==> src/rtl/router_pkg.sv <==
// Shared types and constants for the router input-channel control FSM.
package router_pkg;

  localparam int unsigned NUM_PORTS_DEF    = 3;
  localparam int unsigned ADDR_W_DEF       = 2;
  localparam int unsigned WAIT_TIMEOUT_DEF = 32;

  // Header address that never maps to a port in the default 3-port build.
  localparam logic [1:0] ADDR_INVALID = 2'b11;

  typedef enum logic [2:0] {
    StDecodeAddress,
    StLoadFirstData,
    StLoadData,
    StFifoFull,
    StLoadAfterFull,
    StLoadParity,
    StCheckParityError,
    StWaitTillEmpty
  } state_e;

  // A header is accepted only for an address that names an existing port.
  function automatic logic hdr_valid(input logic        pkt_valid,
                                     input int unsigned addr,
                                     input int unsigned num_ports);
    return pkt_valid && (addr < num_ports);
  endfunction

endpackage

==> src/rtl/router_fsm_if.sv <==
// Control/status bundle between the packet source, register block, FIFOs and the FSM.
// master: environment side driving the FSM inputs. slave: the FSM itself.
interface router_fsm_if #(
  parameter int unsigned NUM_PORTS = 3,
  parameter int unsigned ADDR_W    = 2
);

  logic                 pkt_valid;
  logic [ADDR_W-1:0]    data_in;
  logic                 fifo_full;
  logic [NUM_PORTS-1:0] fifo_empty;
  logic [NUM_PORTS-1:0] soft_reset;
  logic                 parity_done;
  logic                 low_pkt_valid;

  logic                 detect_add;
  logic                 lfd_state;
  logic                 ld_state;
  logic                 laf_state;
  logic                 full_state;
  logic                 rst_int_reg;
  logic                 write_enb_reg;
  logic                 busy;
  logic                 drop_pkt;

  modport master (
    output pkt_valid, data_in, fifo_full, fifo_empty, soft_reset, parity_done, low_pkt_valid,
    input  detect_add, lfd_state, ld_state, laf_state, full_state, rst_int_reg,
           write_enb_reg, busy, drop_pkt
  );

  modport slave (
    input  pkt_valid, data_in, fifo_full, fifo_empty, soft_reset, parity_done, low_pkt_valid,
    output detect_add, lfd_state, ld_state, laf_state, full_state, rst_int_reg,
           write_enb_reg, busy, drop_pkt
  );

endinterface

==> src/rtl/router_wait_timer.sv <==
// Cycle counter for the WAIT_TILL_EMPTY state: clear has priority over enable, expire_o
// flags the final allowed cycle (count == Limit-1).
module router_wait_timer #(
  parameter int unsigned Limit = 32
) (
  input  logic clk,
  input  logic rst,
  input  logic clr_i,
  input  logic en_i,
  output logic expire_o
);

  localparam int unsigned CntW = (Limit > 1) ? $clog2(Limit) : 1;

  logic [CntW-1:0] cnt_q, cnt_d;

  // Next count: clear, advance, or hold.
  always_comb begin
    cnt_d = cnt_q;
    if (clr_i) begin
      cnt_d = '0;
    end else if (en_i) begin
      cnt_d = cnt_q + 1'b1;
    end
  end

  // Count register with synchronous active-low reset.
  always_ff @(posedge clk) begin
    if (!rst) begin
      cnt_q <= '0;
    end else begin
      cnt_q <= cnt_d;
    end
  end

  assign expire_o = (cnt_q == CntW'(Limit - 1));

endmodule

==> src/rtl/router_fsm.sv <==
// Router input-channel control FSM. Decodes the header address, sequences the register
// block through header/payload/full-stall/parity phases and gates FIFO writes.
// Optional feature macro: ROUTER_FSM_WAIT_TIMEOUT_EN adds a WAIT_TILL_EMPTY timeout that
// abandons the packet and pulses drop_pkt; without it WAIT_TILL_EMPTY holds indefinitely.
module router_fsm
  import router_pkg::*;
#(
  parameter int unsigned NUM_PORTS    = NUM_PORTS_DEF,
  parameter int unsigned ADDR_W       = ADDR_W_DEF,
  parameter int unsigned WAIT_TIMEOUT = WAIT_TIMEOUT_DEF
) (
  input logic         clk,
  input logic         rst,
  router_fsm_if.slave bus
);

  // Per-port vectors widened to the full address space so any addr indexes safely.
  localparam int unsigned NumSel = 2 ** ADDR_W;

  state_e            state_q, state_d;
  logic [ADDR_W-1:0] addr_q, addr_d;

  logic [NumSel-1:0] empty_ext, srst_ext;
  logic              hdr_ok, empty_hdr, empty_sel, srst_sel;
  logic              timeout_hit;

  // Zero-extend per-port flags so unused addresses read as not-empty / no soft reset.
  always_comb begin
    empty_ext                = '0;
    srst_ext                 = '0;
    empty_ext[NUM_PORTS-1:0] = bus.fifo_empty;
    srst_ext[NUM_PORTS-1:0]  = bus.soft_reset;
  end

  assign hdr_ok    = hdr_valid(bus.pkt_valid, 32'(bus.data_in), NUM_PORTS);
  assign empty_hdr = empty_ext[bus.data_in];
  assign empty_sel = empty_ext[addr_q];
  assign srst_sel  = srst_ext[addr_q];

`ifdef ROUTER_FSM_WAIT_TIMEOUT_EN
  logic expire;
  logic drop_q, drop_d;

  router_wait_timer #(
    .Limit (WAIT_TIMEOUT)
  ) u_wait_timer (
    .clk      (clk),
    .rst      (rst),
    .clr_i    (state_q != StWaitTillEmpty),
    .en_i     (state_q == StWaitTillEmpty),
    .expire_o (expire)
  );

  // An arriving empty flag in the expiry cycle still wins over the timeout.
  assign timeout_hit = (state_q == StWaitTillEmpty) && expire && !empty_sel;

  // drop_pkt pulses only when the timeout itself abandons the packet.
  always_comb begin
    drop_d = timeout_hit && !srst_sel;
  end

  // Registered drop pulse.
  always_ff @(posedge clk) begin
    if (!rst) begin
      drop_q <= 1'b0;
    end else begin
      drop_q <= drop_d;
    end
  end

  assign bus.drop_pkt = drop_q;
`else
  logic unused_timeout;
  assign unused_timeout = ^WAIT_TIMEOUT;
  assign timeout_hit    = 1'b0;
  assign bus.drop_pkt   = 1'b0;
`endif

  // Next-state and address capture: soft reset > timeout > normal transitions.
  always_comb begin
    state_d = state_q;
    addr_d  = addr_q;

    if (state_q == StDecodeAddress && bus.pkt_valid) begin
      addr_d = bus.data_in;
    end

    if (state_q != StDecodeAddress && srst_sel) begin
      state_d = StDecodeAddress;
    end else if (timeout_hit) begin
      state_d = StDecodeAddress;
    end else begin
      unique case (state_q)
        StDecodeAddress: begin
          if (hdr_ok) begin
            state_d = empty_hdr ? StLoadFirstData : StWaitTillEmpty;
          end
        end
        StLoadFirstData: state_d = StLoadData;
        StLoadData: begin
          if (bus.fifo_full) begin
            state_d = StFifoFull;
          end else if (!bus.pkt_valid) begin
            state_d = StLoadParity;
          end
        end
        StFifoFull: begin
          if (!bus.fifo_full) begin
            state_d = StLoadAfterFull;
          end
        end
        StLoadAfterFull: begin
          if (bus.parity_done) begin
            state_d = StDecodeAddress;
          end else if (bus.low_pkt_valid) begin
            state_d = StLoadParity;
          end else begin
            state_d = StLoadData;
          end
        end
        StLoadParity: state_d = StCheckParityError;
        StCheckParityError: begin
          state_d = bus.fifo_full ? StFifoFull : StDecodeAddress;
        end
        StWaitTillEmpty: begin
          if (empty_sel) begin
            state_d = StLoadFirstData;
          end
        end
        default: state_d = StDecodeAddress;
      endcase
    end
  end

  // State and captured address, synchronous active-low reset.
  always_ff @(posedge clk) begin
    if (!rst) begin
      state_q <= StDecodeAddress;
      addr_q  <= '0;
    end else begin
      state_q <= state_d;
      addr_q  <= addr_d;
    end
  end

  // Moore outputs: pure decodes of the registered state.
  assign bus.detect_add    = (state_q == StDecodeAddress);
  assign bus.lfd_state     = (state_q == StLoadFirstData);
  assign bus.ld_state      = (state_q == StLoadData);
  assign bus.laf_state     = (state_q == StLoadAfterFull);
  assign bus.full_state    = (state_q == StFifoFull);
  assign bus.rst_int_reg   = (state_q == StCheckParityError);
  assign bus.write_enb_reg = (state_q == StLoadData) || (state_q == StLoadParity) ||
                             (state_q == StLoadAfterFull);
  assign bus.busy          = (state_q != StDecodeAddress) && (state_q != StLoadData);

endmodule
==> src/flat_wrapper.sv <==
// flat-port wrapper written by rule: the top's interface ports become plain ports
module router_fsm_flat import router_pkg::*;
#(
  parameter int unsigned NUM_PORTS    = NUM_PORTS_DEF,
  parameter int unsigned ADDR_W       = ADDR_W_DEF,
  parameter int unsigned WAIT_TIMEOUT = WAIT_TIMEOUT_DEF
)
  (clk, rst, bus_pkt_valid, bus_data_in, bus_fifo_full, bus_fifo_empty, bus_soft_reset, bus_parity_done, bus_low_pkt_valid, bus_detect_add, bus_lfd_state, bus_ld_state, bus_laf_state, bus_full_state, bus_rst_int_reg, bus_write_enb_reg, bus_busy, bus_drop_pkt);
  router_fsm_if #(.NUM_PORTS(NUM_PORTS), .ADDR_W(ADDR_W)) bus_i ();
  input logic clk;
  input logic rst;
  input wire logic [$bits(bus_i.pkt_valid)-1:0] bus_pkt_valid;
  input wire logic [$bits(bus_i.data_in)-1:0] bus_data_in;
  input wire logic [$bits(bus_i.fifo_full)-1:0] bus_fifo_full;
  input wire logic [$bits(bus_i.fifo_empty)-1:0] bus_fifo_empty;
  input wire logic [$bits(bus_i.soft_reset)-1:0] bus_soft_reset;
  input wire logic [$bits(bus_i.parity_done)-1:0] bus_parity_done;
  input wire logic [$bits(bus_i.low_pkt_valid)-1:0] bus_low_pkt_valid;
  output wire logic [$bits(bus_i.detect_add)-1:0] bus_detect_add;
  output wire logic [$bits(bus_i.lfd_state)-1:0] bus_lfd_state;
  output wire logic [$bits(bus_i.ld_state)-1:0] bus_ld_state;
  output wire logic [$bits(bus_i.laf_state)-1:0] bus_laf_state;
  output wire logic [$bits(bus_i.full_state)-1:0] bus_full_state;
  output wire logic [$bits(bus_i.rst_int_reg)-1:0] bus_rst_int_reg;
  output wire logic [$bits(bus_i.write_enb_reg)-1:0] bus_write_enb_reg;
  output wire logic [$bits(bus_i.busy)-1:0] bus_busy;
  output wire logic [$bits(bus_i.drop_pkt)-1:0] bus_drop_pkt;
  assign bus_i.pkt_valid = bus_pkt_valid;
  assign bus_i.data_in = bus_data_in;
  assign bus_i.fifo_full = bus_fifo_full;
  assign bus_i.fifo_empty = bus_fifo_empty;
  assign bus_i.soft_reset = bus_soft_reset;
  assign bus_i.parity_done = bus_parity_done;
  assign bus_i.low_pkt_valid = bus_low_pkt_valid;
  assign bus_detect_add = bus_i.detect_add;
  assign bus_lfd_state = bus_i.lfd_state;
  assign bus_ld_state = bus_i.ld_state;
  assign bus_laf_state = bus_i.laf_state;
  assign bus_full_state = bus_i.full_state;
  assign bus_rst_int_reg = bus_i.rst_int_reg;
  assign bus_write_enb_reg = bus_i.write_enb_reg;
  assign bus_busy = bus_i.busy;
  assign bus_drop_pkt = bus_i.drop_pkt;
  router_fsm #(.NUM_PORTS(NUM_PORTS), .ADDR_W(ADDR_W), .WAIT_TIMEOUT(WAIT_TIMEOUT)) u_core (.clk(clk), .rst(rst), .bus(bus_i));
endmodule
==> config.mk <==
export PLATFORM = ihp-sg13g2
export DESIGN_NAME = router_fsm_flat
export DESIGN_NICKNAME = d
export VERILOG_FILES = /design/src/rtl/router_pkg.sv /design/src/rtl/router_fsm_if.sv /design/src/rtl/router_wait_timer.sv /design/src/rtl/router_fsm.sv /design/src/flat_wrapper.sv
export SDC_FILE = /design/constraint.sdc
export NUM_CORES = 1
export LEC_CHECK = 0
export BUFFER_PORTS_ARGS = -buffer_cell sg13g2_buf_4
export CORE_AREA = 18 18 81 84
export CTS_CLUSTER_SIZE = 5
export DETAILED_ROUTE_END_ITERATION = 6
export DIE_AREA = 0 0 99 102
export GPL_ROUTABILITY_DRIVEN = 0
export MAX_ROUTING_LAYER = Metal4
export PLACE_DENSITY_LB_ADDON = 0.2
export SLEW_MARGIN = 20
export SYNTH_ARGS = -nofsm -noshare
export SYNTH_HDL_FRONTEND = slang
export SYNTH_SLANG_ARGS = --single-unit
==> constraint.sdc <==
create_clock -name clk -period 2.45 [get_ports clk]
set_input_delay 0 -clock clk [delete_from_list [all_inputs] [get_ports clk]]
set_output_delay 0 -clock clk [all_outputs]
set_load 0.1 [all_outputs]
## Word level (Yosys, flattened, before mapping)

Cells that the tools add are included.

| storage, ports and cells | value |
|---|---|
| flip-flop bits (word level) | 5 |
| bits of input ports | 14 |
| output and inout bits | 9 |

| cells by class | value |
|---|---|
| order comparisons | 3 |
| equal/unequal tests | 12 |
| muxes and demuxes | 16 |
| bitwise logic cells | 1 |
| reductions and logical operators | 10 |

Operators with widths:

| kind | number |
|---|---|
| $mux W3 | 8 |
| $pmux W3 S8 | 1 |
| $eq A3 B3 Y1 const B | 4 |
| $bmux W1 S2 | 3 |
| $eq A3 B2 Y1 const B | 2 |
| $lt A2 B3 Y1 const B | 2 |
| $logic_and A1 B1 Y1 | 4 |
| $ne A2 B1 Y1 const B | 2 |
| $reduce_and A4 Y1 | 1 |
| $eq A3 B1 Y1 const B | 1 |
| $logic_not A3 Y1 | 1 |
| $mux W1 | 3 |
| $ne A3 B2 Y1 const B | 1 |
| $ne A3 B3 Y1 const B | 1 |
| $reduce_bool A3 Y1 | 1 |
| $logic_or A1 B1 Y1 | 2 |
| $lt A2 B2 Y1 const B | 1 |
| $mux W2 | 1 |
| $ne A2 B2 Y1 const B | 1 |
| $reduce_or A2 Y1 | 1 |
| $not A1 Y1 | 1 |

## Depth between registers and ports, before layout

Gate-level depths: netlist of the first run.

| logic depth | value |
|---|---|
| depth after elaboration | 5 |
| depth in mapped cells | 6 |
| gate-level depth less buffers | 5 |

## Worst setup path after synthesis of the first run

No wires, ideal clock.

| timing path | value |
|---|---|
| path kind | register to register |
| start | register u_core.state_q[0] |
| end | register u_core.state_q[1] |
| setup time | 0.138 ns |
| arrival time | 1.248 ns |
| slack | 1.064 ns |
| cell stages (with the launch flop) | 6 |
| buffers on the path | 0 |
| period minus slack after synthesis | 1.386 ns |
| cell sequence | dfrbpq_1 > or2_2 > nor2_2 > a21oi_2 > nor2b_1 > a221oi_1 |

| between the ends | value |
|---|---|
| cells in the longest elaborated chain, start to end | 3 |

Ends and longest elaborated chain:

| what | line | source |
|---|---|---|
| from (decl) | router_fsm.sv:20 | `state_e state_q, state_d;` |
| from (signal assigned) | router_fsm.sv:138 | `state_q <= StDecodeAddress;` |
| from (signal assigned) | router_fsm.sv:141 | `state_q <= state_d;` |
| $logic_not A3 Y1 * | - |  |
| net bus_detect_add | flat_wrapper.sv:19 | `output wire logic [$bits(bus_i.detect_add)-1:0] bus_detect_add;` |
| $ne A2 B1 Y1 (no source line) | - |  |
| $reduce_and A4 Y1 (no source line) | - |  |

Mark *: on every way through the listed nets, which the timed path passes. The rest lies on a longest branch.
A chain may end at the register's enable or synchronous reset.

## Worst setup path after layout of the first run

| timing path | value |
|---|---|
| start | register u_core.state_q[1] |
| end | register u_core.state_q[1] |

| between the ends | value |
|---|---|
| cells in the longest elaborated chain, start to end | 3 |

Ends and longest elaborated chain:

| what | line | source |
|---|---|---|
| $eq A3 B2 Y1 (tied with other cells) | router_fsm.sv:93 | `unique case (state_q)` |
| $ne A3 B3 Y1 (no source line) (tied with other cells) | - |  |
| $reduce_and A4 Y1 (no source line) / $reduce_or A2 Y1 (equally long branches) | - |  |

Several ways; a longest one is shown, not always the timed one.

==> qor.yml, run 1 <==
outcome:
  outcome: "completed"
floorplan:
  rows: 17
  initial_core_util_pct: 21.9
  core_area_mm2: 0.00401
  die_w_um: 99
  nWellTaps: 0
  io_pins: 23
  die_y_um: 102
  dieArea_mm2: 0.0101
yosys:
  synth_ff_type: "dfrbpq_1"
  synth.avg_cell_area_um2: 12.9
  yosys_warnings: 1
  synth_top_area_share_pct: 27.8
  yosys-top-cells-area: "dfrbpq_1 28%, mux2_1 12%, a21oi_1 6.2%"
  ys_seq_elements: 5
  yosys.area.top_type: "dfrbpq_1"
  synth_area_um2: 880
  synth_common_cells: "7 x nand2_1, 6 x a21oi_1, 6 x mux2_1"
  synth_cells: 68
  yosysUniqueCellTypes: 25
  synth.most_common_cell: "nand2_1"
  seq_area_frac_synth_pct: 27.8
clocking:
  ctsHoldBuffers: 0
  cts_tree: "built"
  path_clk_slew_ps: 30
  cts_resized: 0
  clock-sinks: 5
  clock_latency_ps: 140
  htreeDepth: 1
  root_buffer: "buf_2"
  cts_buffers: 3
  cts_setup_buffers: 0
  clock_path_buffers: 2
cells_and_area:
  fin_area_mm2: 0.00122
  layout.nets: 111
  fill_cells: 293
  fin_util_pct: 30.5
  areaGrowthSynthToFinish_pct: 39.0
  drive_above_1_share_pct: 29.2
  antennaDiodeCount: 0
grt:
  antenna_found_initial: 0
  grt_first_pass_wirelength_um: 3240
  grt_max_degree: 9
  gr-total-overflow: 0
  grt_pass1_vias: 553
  grtUsageTotal_pct: 4.03
timing:
  setup_viol: 0
  slew_headroom_pct: 94.1
  fin_tns_setup_ps: 0
  finalClockSkew_ps: 0.0373
  fin_crit_sh_pct: 42.3
  timing.hold.ws_ps: 15.4
  drv_fanout: 0
  worstMarginPinSlew_ps: 149
  period_needed_ps: 1040
  max_freq_mhz: 965
  rsz0062_at_grt: "no"
  hold_viol: 0
  maxSlewViolCount: 0
drt:
  initialDrtViolationCount: 10
  wirelength_um: 1900
  vias_per_cell: 5.20
  drt-pass1-iter-count: 4
  wl_per_cell_um: 19.8
  drc: 0
  postRouteAntennaNets: 0
  num_vias: 499
setup_path:
  critPathLaunchType: "flip-flop"
  arrival_ps: 1040
  r2r_start: "u_core.state_q[1]"
  cp_data_required_time_ps: 2450
  critPathKind: "reg -> reg"
  worst-path-max-fanout: 6
  cp-startpoint: "u_core.state_q[1]"
  endpoint_kind: "flip-flop"
hold_path:
  hp-class: "in -> reg"
  hp-start: "rst"
power_and_ir_drop:
  p_leak_nw: 177
  p_seq_share_pct: 23.6
  p_sw_uw: 396
  pwr-share-comb_pct: 70.5
  clkPwrFrac_pct: 5.9
  powerDensity_mw_per_mm2: 604
  ir_worst_vdd_uv: 1320
  p_int_uw: 342
  power.share.switching_pct: 53.6
run:
  max_cap_viol_count: 0
place:
  dp_hpwl_um: 1680
  dpl_cell_area_mm2: 0.00119
  portBuffers: 21
==> final timing paths <==
kind	to	slack, ps	cells past startpoint
worst max-delay path	u_core.state_q[1]	1410	6
worst min-delay path	u_core.addr_q[0]	20	2
worst max register to register	u_core.state_q[1]	1410	6
worst min register to register	u_core.addr_q[1]	400	2
==> cells by family (layout without fill, tap and decap cells) <==
kind of cell	Yosys count	in the layout	synth area share (%)
AOI/OAI and AO/OA	17	17	20.0
xor gates and xnor gates	1	1	1.65
buffers and inverters	7	31	7.01
DFF	5	5	27.8
muxes	6	6	12.4
other	2	6	1.65
and+or+nand+nor	30	30	29.5
==> final cells by class <==
type / instances / area, um2 / share of cell area [%]
Inverter: 3 / 16.3 / 1.34
Timing Repair Buffer: 24 / 327 / 26.7
Sequential cell: 5 / 245 / 20.0
Clock buffer: 3 / 27.2 / 2.23
Clock inverter: 1 / 5.44 / 0.445
Tie cell: 6 / 43.5 / 3.56
Multi-Input combinational cell: 54 / 559 / 45.7
==> critical path, cell delays in order (launching register included) <==
cell	delay, ps
dfrbpq_1	250
buf_1	170
nand3_1	110
a221oi_1	120
a21oi_2	60
nor2b_1	80
a221oi_1	120
==> routing by layer <==
metal   global-route usage (%)  up-vias  routed length (um)
Metal2                    7.90      208                1250
Metal1                       -      284                   -
Metal3                    4.16        7                 634
Metal5                       -        -                   0
Metal4                       0        0                  22
==> power by group through the flow <==
| stage | sequential [mW] | combinational (mW) | clock (mW) |
|---|---|---|---|
| after floorplan | 0.160 | 0.421 | 0 |
| after global placement | 0.176 | 0.528 | 0 |
| after detailed placement | 0.176 | 0.525 | 0 |
| after CTS | 0.175 | 0.526 | 0.0451 |
| after global routing | 0.178 | 0.558 | 0.0516 |
| final | 0.174 | 0.521 | 0.0437 |
==> sequential cells by signal (all words and copies together), names as in the netlist <==
name	cells
u_core.state_q	3
u_core.addr_q	2
==> placed cells by master (no fill, tap or decap), drive strengths merged <==
cell type,count
inv,4
nor2,6
xor2,1
mux2,6
nand3,1
dfrbpq,5
tiehi,5
nand3b,1
o21ai,5
nand2b,2
nand2,8
tielo,1
or2,2
a22oi,3
nor2b,5
a21oi,7
buf,27
and2,5
a221oi,2
==> metrics by stage <==
step,setup slack (ps),power [mW],instances
2_1_floorplan,1060,0.581,72
3_3_place_gp,1440,0.704,92
3_5_place_dp,1420,0.701,92
4_1_cts,1410,0.746,96
5_1_grt,1320,0.788,96
6_report,1410,0.738,96
Note: power is estimated with default switching activity, not from simulation.
==> run 2: changes to the inputs <==
clock period = 0.85 ns   (was 2.45 ns; I/O delays follow)
==> qor.yml, run 2 (synthesized netlist as in run 1, its figures left out) <==
grt:
  gr-total-overflow: 0  # unchanged
  grt_max_degree: 9  # unchanged
  metal2_usage_pct: 8.42  # was 7.90%
  grtUsagemetal4_pct: 0  # unchanged
  use_metal3_pct: 5.39  # was 4.16%
  antenna_found_initial: 0  # unchanged
  grtUsageTotal_pct: 4.67  # was 4.03%
  grt_pass1_vias: 642  # was 553
  grt_first_pass_wirelength_um: 3760  # was 3240 um
  busiest_layer: "Metal2"  # unchanged
power_and_ir_drop:
  ir_worst_vdd_uv: 10900  # was 1320 uV
  p_leak_nw: 166  # was 177 nW
  powerDensity_mw_per_mm2: 1840  # was 604 mW/mm2
outcome:
  failed_checks: "negative setup slack"
  outcome: "complete, but fails checks"  # was completed
setup_path:
  r2r_slack_ps: -80  # was 1410 ps
  cp_data_required_time_ps: 850  # was 2450 ps
  r2r_start: "u_core.state_q[2]"  # was u_core.state_q[1]
  worstPathCellList: "or2_2 > nor2_2 > a21oi_2 > nor2b_1 > a221oi_1"  # was buf_1 > nand3_1 > a221oi_1 > a21oi_2 > nor2b_1 > a221oi_1
  arrival_ps: 930  # was 1040 ps
  critPathKind: "reg -> reg"  # unchanged
  endpoint_kind: "flip-flop"  # unchanged
  reg2reg_to: "u_core.state_q[1]"  # unchanged
  slowest_delay_ps: 190  # was 250 ps
  worstRegToRegCells: 5  # was 6
  cpMaxStageDelayCell: "dfrbpq_2"  # was dfrbpq_1
  critPathLaunchType: "flip-flop"  # unchanged
  worst-path-max-fanout: 4  # was 6
clocking:
  root_buffer: "buf_2"  # unchanged
  clock_path_buffers: 2  # unchanged
  cts_tree: "built"  # unchanged
  cts_buffers: 3  # unchanged
  clock-sinks: 5  # unchanged
  htreeDepth: 1  # unchanged
  ctsHoldBuffers: 0  # unchanged
  path_clk_slew_ps: 40  # was 30 ps
  clock_latency_ps: 140  # about the same
cells_and_area:
  regMostFlops: "u_core.state_q"  # unchanged
  drive_above_1_share_pct: 42.0  # was 29.2%
  areaGrowthSynthToFinish_pct: 74.0  # was 39.0%
  multi_input_area_um2: 577  # was 559 um2
  seq_area_um2: 252  # was 245 um2
  layout.nets: 127  # was 111
  fill_cells: 271  # was 293
  antennaDiodeCount: 0  # unchanged
  mostFrequentLayoutCell: "buf_4"  # unchanged
  final_cells: 112  # was 96
  largest_register_ff_count: 3  # unchanged
  largest_registers: "u_core.state_q x3, u_core.addr_q x2"  # unchanged
  layout_common_cells: "17 x buf_4, 10 x buf_1, 9 x buf_8"  # was 21 x buf_4, 7 x nand2_1, 6 x a21oi_1, 6 x mux2_1
timing:
  worstMarginPinSlew_ps: 162  # was 149 ps
  fin_crit_sh_pct: 109  # was 42.3%
  setup_viol: 5  # was 0
  fin_ws_ps: -79.5  # was 1410 ps
  drv_fanout: 0  # unchanged
  slew_headroom_pct: 93.5  # was 94.1%
  period_needed_ps: 929  # was 1040 ps
  fin_tns_setup_ps: -302  # was 0 ps
  rsz0062_at_grt: "yes"  # was no
  finalClockSkew_ps: 3.60  # was 0.0373 ps
  max_freq_mhz: 1080  # was 965 MHz
  maxSlewViolCount: 0  # unchanged
  hold_viol: 0  # unchanged
drt:
  initialDrtViolationCount: 38  # was 10
  num_vias: 572  # was 499
  drc: 0  # unchanged
  vias_per_cell: 5.11  # was 5.20
  wirelength_um: 2310  # was 1900 um
  postRouteAntennaNets: 0  # unchanged
  drt-pass1-iter-count: 4  # unchanged
  wl_per_cell_um: 20.7  # was 19.8 um
hold_path:
  hp-class: "in -> reg"  # unchanged
  min_path_cells: 2  # unchanged
  hold_end: "u_core.addr_q[0]"  # unchanged
  hp-start: "rst"  # unchanged
place:
  dp_hpwl_um: 1890  # was 1680 um
  portBuffers: 21  # unchanged
  placed_cells: 105  # was 92
floorplan:
  io_pins: 23  # unchanged
  nWellTaps: 0  # unchanged
  core_area_mm2: 0.00401  # unchanged
  rows: 17  # unchanged
  dieArea_mm2: 0.0101  # unchanged
  die_w_um: 99  # unchanged
  initial_core_util_pct: 21.9  # unchanged
  die_y_um: 102  # unchanged
run:
  max_cap_viol_count: 0  # unchanged
## run 2: changes by cell type in the layout (fill, tap and decap cells not counted), sizes merged
cell / before / now
buf: 27 / 43
## run 2: worst max path at each step
| stage | startpoint | end | slack, ps | cells after the start |
|---|---|---|---|---|
| CTS | u_core.addr_q[0] | u_core.state_q[1] | -80 | 5 |
| global route | u_core.addr_q[0] | u_core.state_q[1] | -150 | 5 |
| finish | u_core.state_q[2] | u_core.state_q[1] | -80 | 5 |
| floorplan | u_core.state_q[0] | u_core.state_q[1] | -520 | 5 |
| detailed placement | u_core.addr_q[0] | u_core.state_q[1] | -110 | 5 |
| global placement | u_core.addr_q[0] | u_core.state_q[1] | -60 | 5 |
## run 2: layout make-up
type | count | area share (%)
clock buffers | 3 | 1.78
clock inverters | 1 | 0.355
inverters | 3 | 1.42
multi-input cells | 54 | 37.7
tie cells | 6 | 2.84
repair buffers | 40 | 39.5
flip-flops and latches | 5 | 16.5
## run 2: power by group
part	total, mW	switching, mW	internal [mW]
Sequential	0.488	0.0413	0.447
Clock	0.128	0.0554	0.0726
Combinational	2.21	1.20	1.00
## run 2: metrics by stage
| step | hold WS [ps] | cell area (um2) | total power, mW | worst slack, ps | utilization [%] |
|---|---|---|---|---|---|
| after CTS | 24.4 | 1420 | 2.52 | -79.6 | 35.5 |
| final | 27.5 | 1530 | 2.82 | -79.5 | 38.2 |
| after floorplan | 91.3 | 916 | 1.68 | -516 | - |
| after global placement | 167 | 1310 | 2.19 | -59.8 | 32.7 |
| after detailed placement | 169 | 1310 | 2.20 | -106 | 32.7 |
| after global routing | 21.1 | 1530 | 2.98 | -150 | 38.2 |
## run 2: critical path: cells and delay by family, from the launching register on
kind             cells  cell delay, ps
AO/OA/AOI/OAI        2             230
flip-flops           1             190
AND/OR/NAND/NOR      3             360
## run 2: per-layer routing
metal / share of wire (%) / vias to the layer above / wire, um
Metal2: 52 / 247 / 1200
Metal4: 1.2 / 0 / 28
Metal5: 0 / - / 0
Metal1: - / 316 / -
Metal3: 47 / 9 / 1090
## run 2: timing repair
| item | in CTS | in global routing |
|---|---|---|
| setup buffers | 1 | 2 |
| endpoints found under the setup margin | 12 | 12 |
| gates resized for setup | 13 | 15 |
| pin swaps | 3 | 5 |
==> run 3: changes to the inputs <==
PLACE_DENSITY = 0.46   (was not set)
PLACE_DENSITY_LB_ADDON = not set   (was 0.2)
clock period = 1.1 ns   (was 0.85 ns; I/O delays follow)
==> qor.yml, run 3 (synthesized netlist as in run 1, its figures left out) <==
floorplan:
  core_area_mm2: 0.00401  # unchanged
  dieArea_mm2: 0.0101  # unchanged
  rows: 17  # unchanged
  die_w_um: 99  # unchanged
  initial_core_util_pct: 21.9  # unchanged
  nWellTaps: 0  # unchanged
  die_y_um: 102  # unchanged
  io_pins: 23  # unchanged
timing:
  fin_ws_ps: 146  # was -79.5 ps
  fin_crit_sh_pct: 86.7  # was 109%
  worstMarginPinSlew_ps: 167  # was 162 ps
  hold_viol: 0  # unchanged
  setup_viol: 0  # was 5
  drv_fanout: 0  # unchanged
  max_freq_mhz: 1050  # was 1080 MHz
  period_needed_ps: 954  # was 929 ps
  slew_headroom_pct: 93.3  # was 93.5%
  maxSlewViolCount: 0  # unchanged
  rsz0062_at_grt: "no"  # was yes
  timing.hold.ws_ps: 19.1  # was 27.5 ps
  finalClockSkew_ps: 0.326  # was 3.60 ps
  fin_tns_setup_ps: 0  # was -302 ps
run:
  max_cap_viol_count: 0  # unchanged
place:
  dpl_worst_slack_ps: 141  # was -106 ps
  dp_hpwl_um: 1780  # was 1890 um
  portBuffers: 21  # unchanged
cells_and_area:
  fin_util_pct: 30.5  # was 38.2%
  mostFrequentLayoutCell: "buf_4"  # unchanged
  areaGrowthSynthToFinish_pct: 39.2  # was 74.0%
  layout.nets: 111  # was 127
  antennaDiodeCount: 0  # unchanged
  drive_above_1_share_pct: 30.2  # was 42.0%
  largest_registers: "u_core.state_q x3, u_core.addr_q x2"  # unchanged
  regMostFlops: "u_core.state_q"  # unchanged
  largest_register_ff_count: 3  # unchanged
  layout_common_cells: "21 x buf_4, 7 x nand2_1, 6 x a21oi_1, 6 x mux2_1"  # was 17 x buf_4, 10 x buf_1, 9 x buf_8
power_and_ir_drop:
  finalPower_mw: 1.66  # was 2.82 mW
  ir_worst_vdd_uv: 2850  # was 10900 uV
  p_leak_nw: 180  # was 166 nW
  powerDensity_mw_per_mm2: 1350  # was 1840 mW/mm2
setup_path:
  reg2reg_to: "u_core.state_q[1]"  # unchanged
  cpMaxStageDelayCell: "dfrbpq_1"  # was dfrbpq_2
  critPathLaunchType: "flip-flop"  # unchanged
  worstPathCellList: "mux2_1 > a221oi_1 > a21oi_2 > nor2b_1 > a221oi_1"  # was or2_2 > nor2_2 > a21oi_2 > nor2b_1 > a221oi_1
  crit_buf_inv: 0  # unchanged
  arrival_ps: 950  # was 930 ps
  r2r_slack_ps: 150  # was -80 ps
  endpoint_kind: "flip-flop"  # unchanged
  cp_data_required_time_ps: 1100  # was 850 ps
  path_delay_family: "compound AO/OA/AOI/OAI gates"  # was simple AND/OR/NAND/NOR gates
  slowest_delay_ps: 220  # was 190 ps
  critPathKind: "reg -> reg"  # unchanged
  worstRegToRegCells: 5  # unchanged
  cp-startpoint: "u_core.addr_q[0]"  # was u_core.state_q[2]
  cp_common_cell: "a221oi_1"
  r2r_start: "u_core.addr_q[0]"  # was u_core.state_q[2]
  worst-path-max-fanout: 4  # unchanged
grt:
  antenna_found_initial: 0  # unchanged
  metal2_usage_pct: 8.04  # was 8.42%
  grt_max_degree: 9  # unchanged
  grtUsagemetal4_pct: 0  # unchanged
  busiest_layer: "Metal2"  # unchanged
  use_metal3_pct: 4.05  # was 5.39%
  grt_pass1_vias: 517  # was 642
  grt_first_pass_wirelength_um: 3170  # was 3760 um
  gr-total-overflow: 0  # unchanged
  grtUsageTotal_pct: 4.03  # was 4.67%
drt:
  drc: 0  # unchanged
  initialDrtViolationCount: 24  # was 38
  drt-pass1-iter-count: 4  # unchanged
  postRouteAntennaNets: 0  # unchanged
  wirelength_um: 1990  # was 2310 um
  num_vias: 485  # was 572
  vias_per_cell: 5.05  # was 5.11
  wl_per_cell_um: 20.8  # was 20.7 um
clocking:
  clock_latency_ps: 140  # about the same
  path_clk_slew_ps: 40  # about the same
  htreeDepth: 1  # unchanged
  root_buffer: "buf_2"  # unchanged
  ctsHoldBuffers: 0  # unchanged
  cts_resized: 0  # was 13
  cts_buffers: 3  # unchanged
  clock-sinks: 5  # unchanged
  cts_setup_buffers: 0  # was 1
  cts_tree: "built"  # unchanged
  clock_path_buffers: 2  # unchanged
outcome:
  outcome: "completed"  # was complete, but fails checks
hold_path:
  min_path_cells: 2  # unchanged
  hp-start: "rst"  # unchanged
  hp-class: "in -> reg"  # unchanged
  hold_end: "u_core.addr_q[1]"  # was u_core.addr_q[0]
==> run 3: worst register-to-register path, delay by kind of cell, from the launching register on <==
kind	cells	stage delay, ps
and+or+nand+nor	1	80
muxes	1	180
DFF	1	220
AOI/OAI and AO/OA	3	330
==> run 3: per-stage QoR <==
step / instance area, um2 / instances
after CTS: 1220 / 96
after floorplan: 909 / 72
final: 1220 / 96
after detailed placement: 1190 / 92
after global routing: 1220 / 96
after global placement: 1190 / 92
==> run 3: layer usage <==
metal	routed length, um	vias to the layer above
Metal4	15	0
Metal3	682	2
Metal2	1290	199
Metal1	-	284
Metal5	0	-
==> run 3: area by class of cell <==
| class | count | area, um2 |
|---|---|---|
| Timing Repair Buffer | 24 | 328 |
| Sequential cell | 5 | 245 |
| Clock inverter | 1 | 5.44 |
| Fill cell | 283 | 2790 |
| Clock buffer | 3 | 27.2 |
| Inverter | 3 | 16.3 |
| Tie cell | 6 | 43.5 |
| Multi-Input combinational cell | 54 | 559 |
==> run 3: power breakdown <==
part | switching (mW) | total, mW | internal, mW
registers | 0.0444 | 0.380 | 0.335
clock network | 0.0426 | 0.0989 | 0.0561
logic | 0.803 | 1.18 | 0.376
==> run 3: worst max-delay path by stage <==
stage / to / slack (ps) / cells after the start
floorplan: u_core.state_q[1] / -270 / 5
global placement: u_core.state_q[1] / 110 / 5
detailed placement: u_core.state_q[1] / 140 / 5
CTS: u_core.state_q[1] / 130 / 5
global route: u_core.state_q[1] / 20 / 5
finish: u_core.state_q[1] / 150 / 5
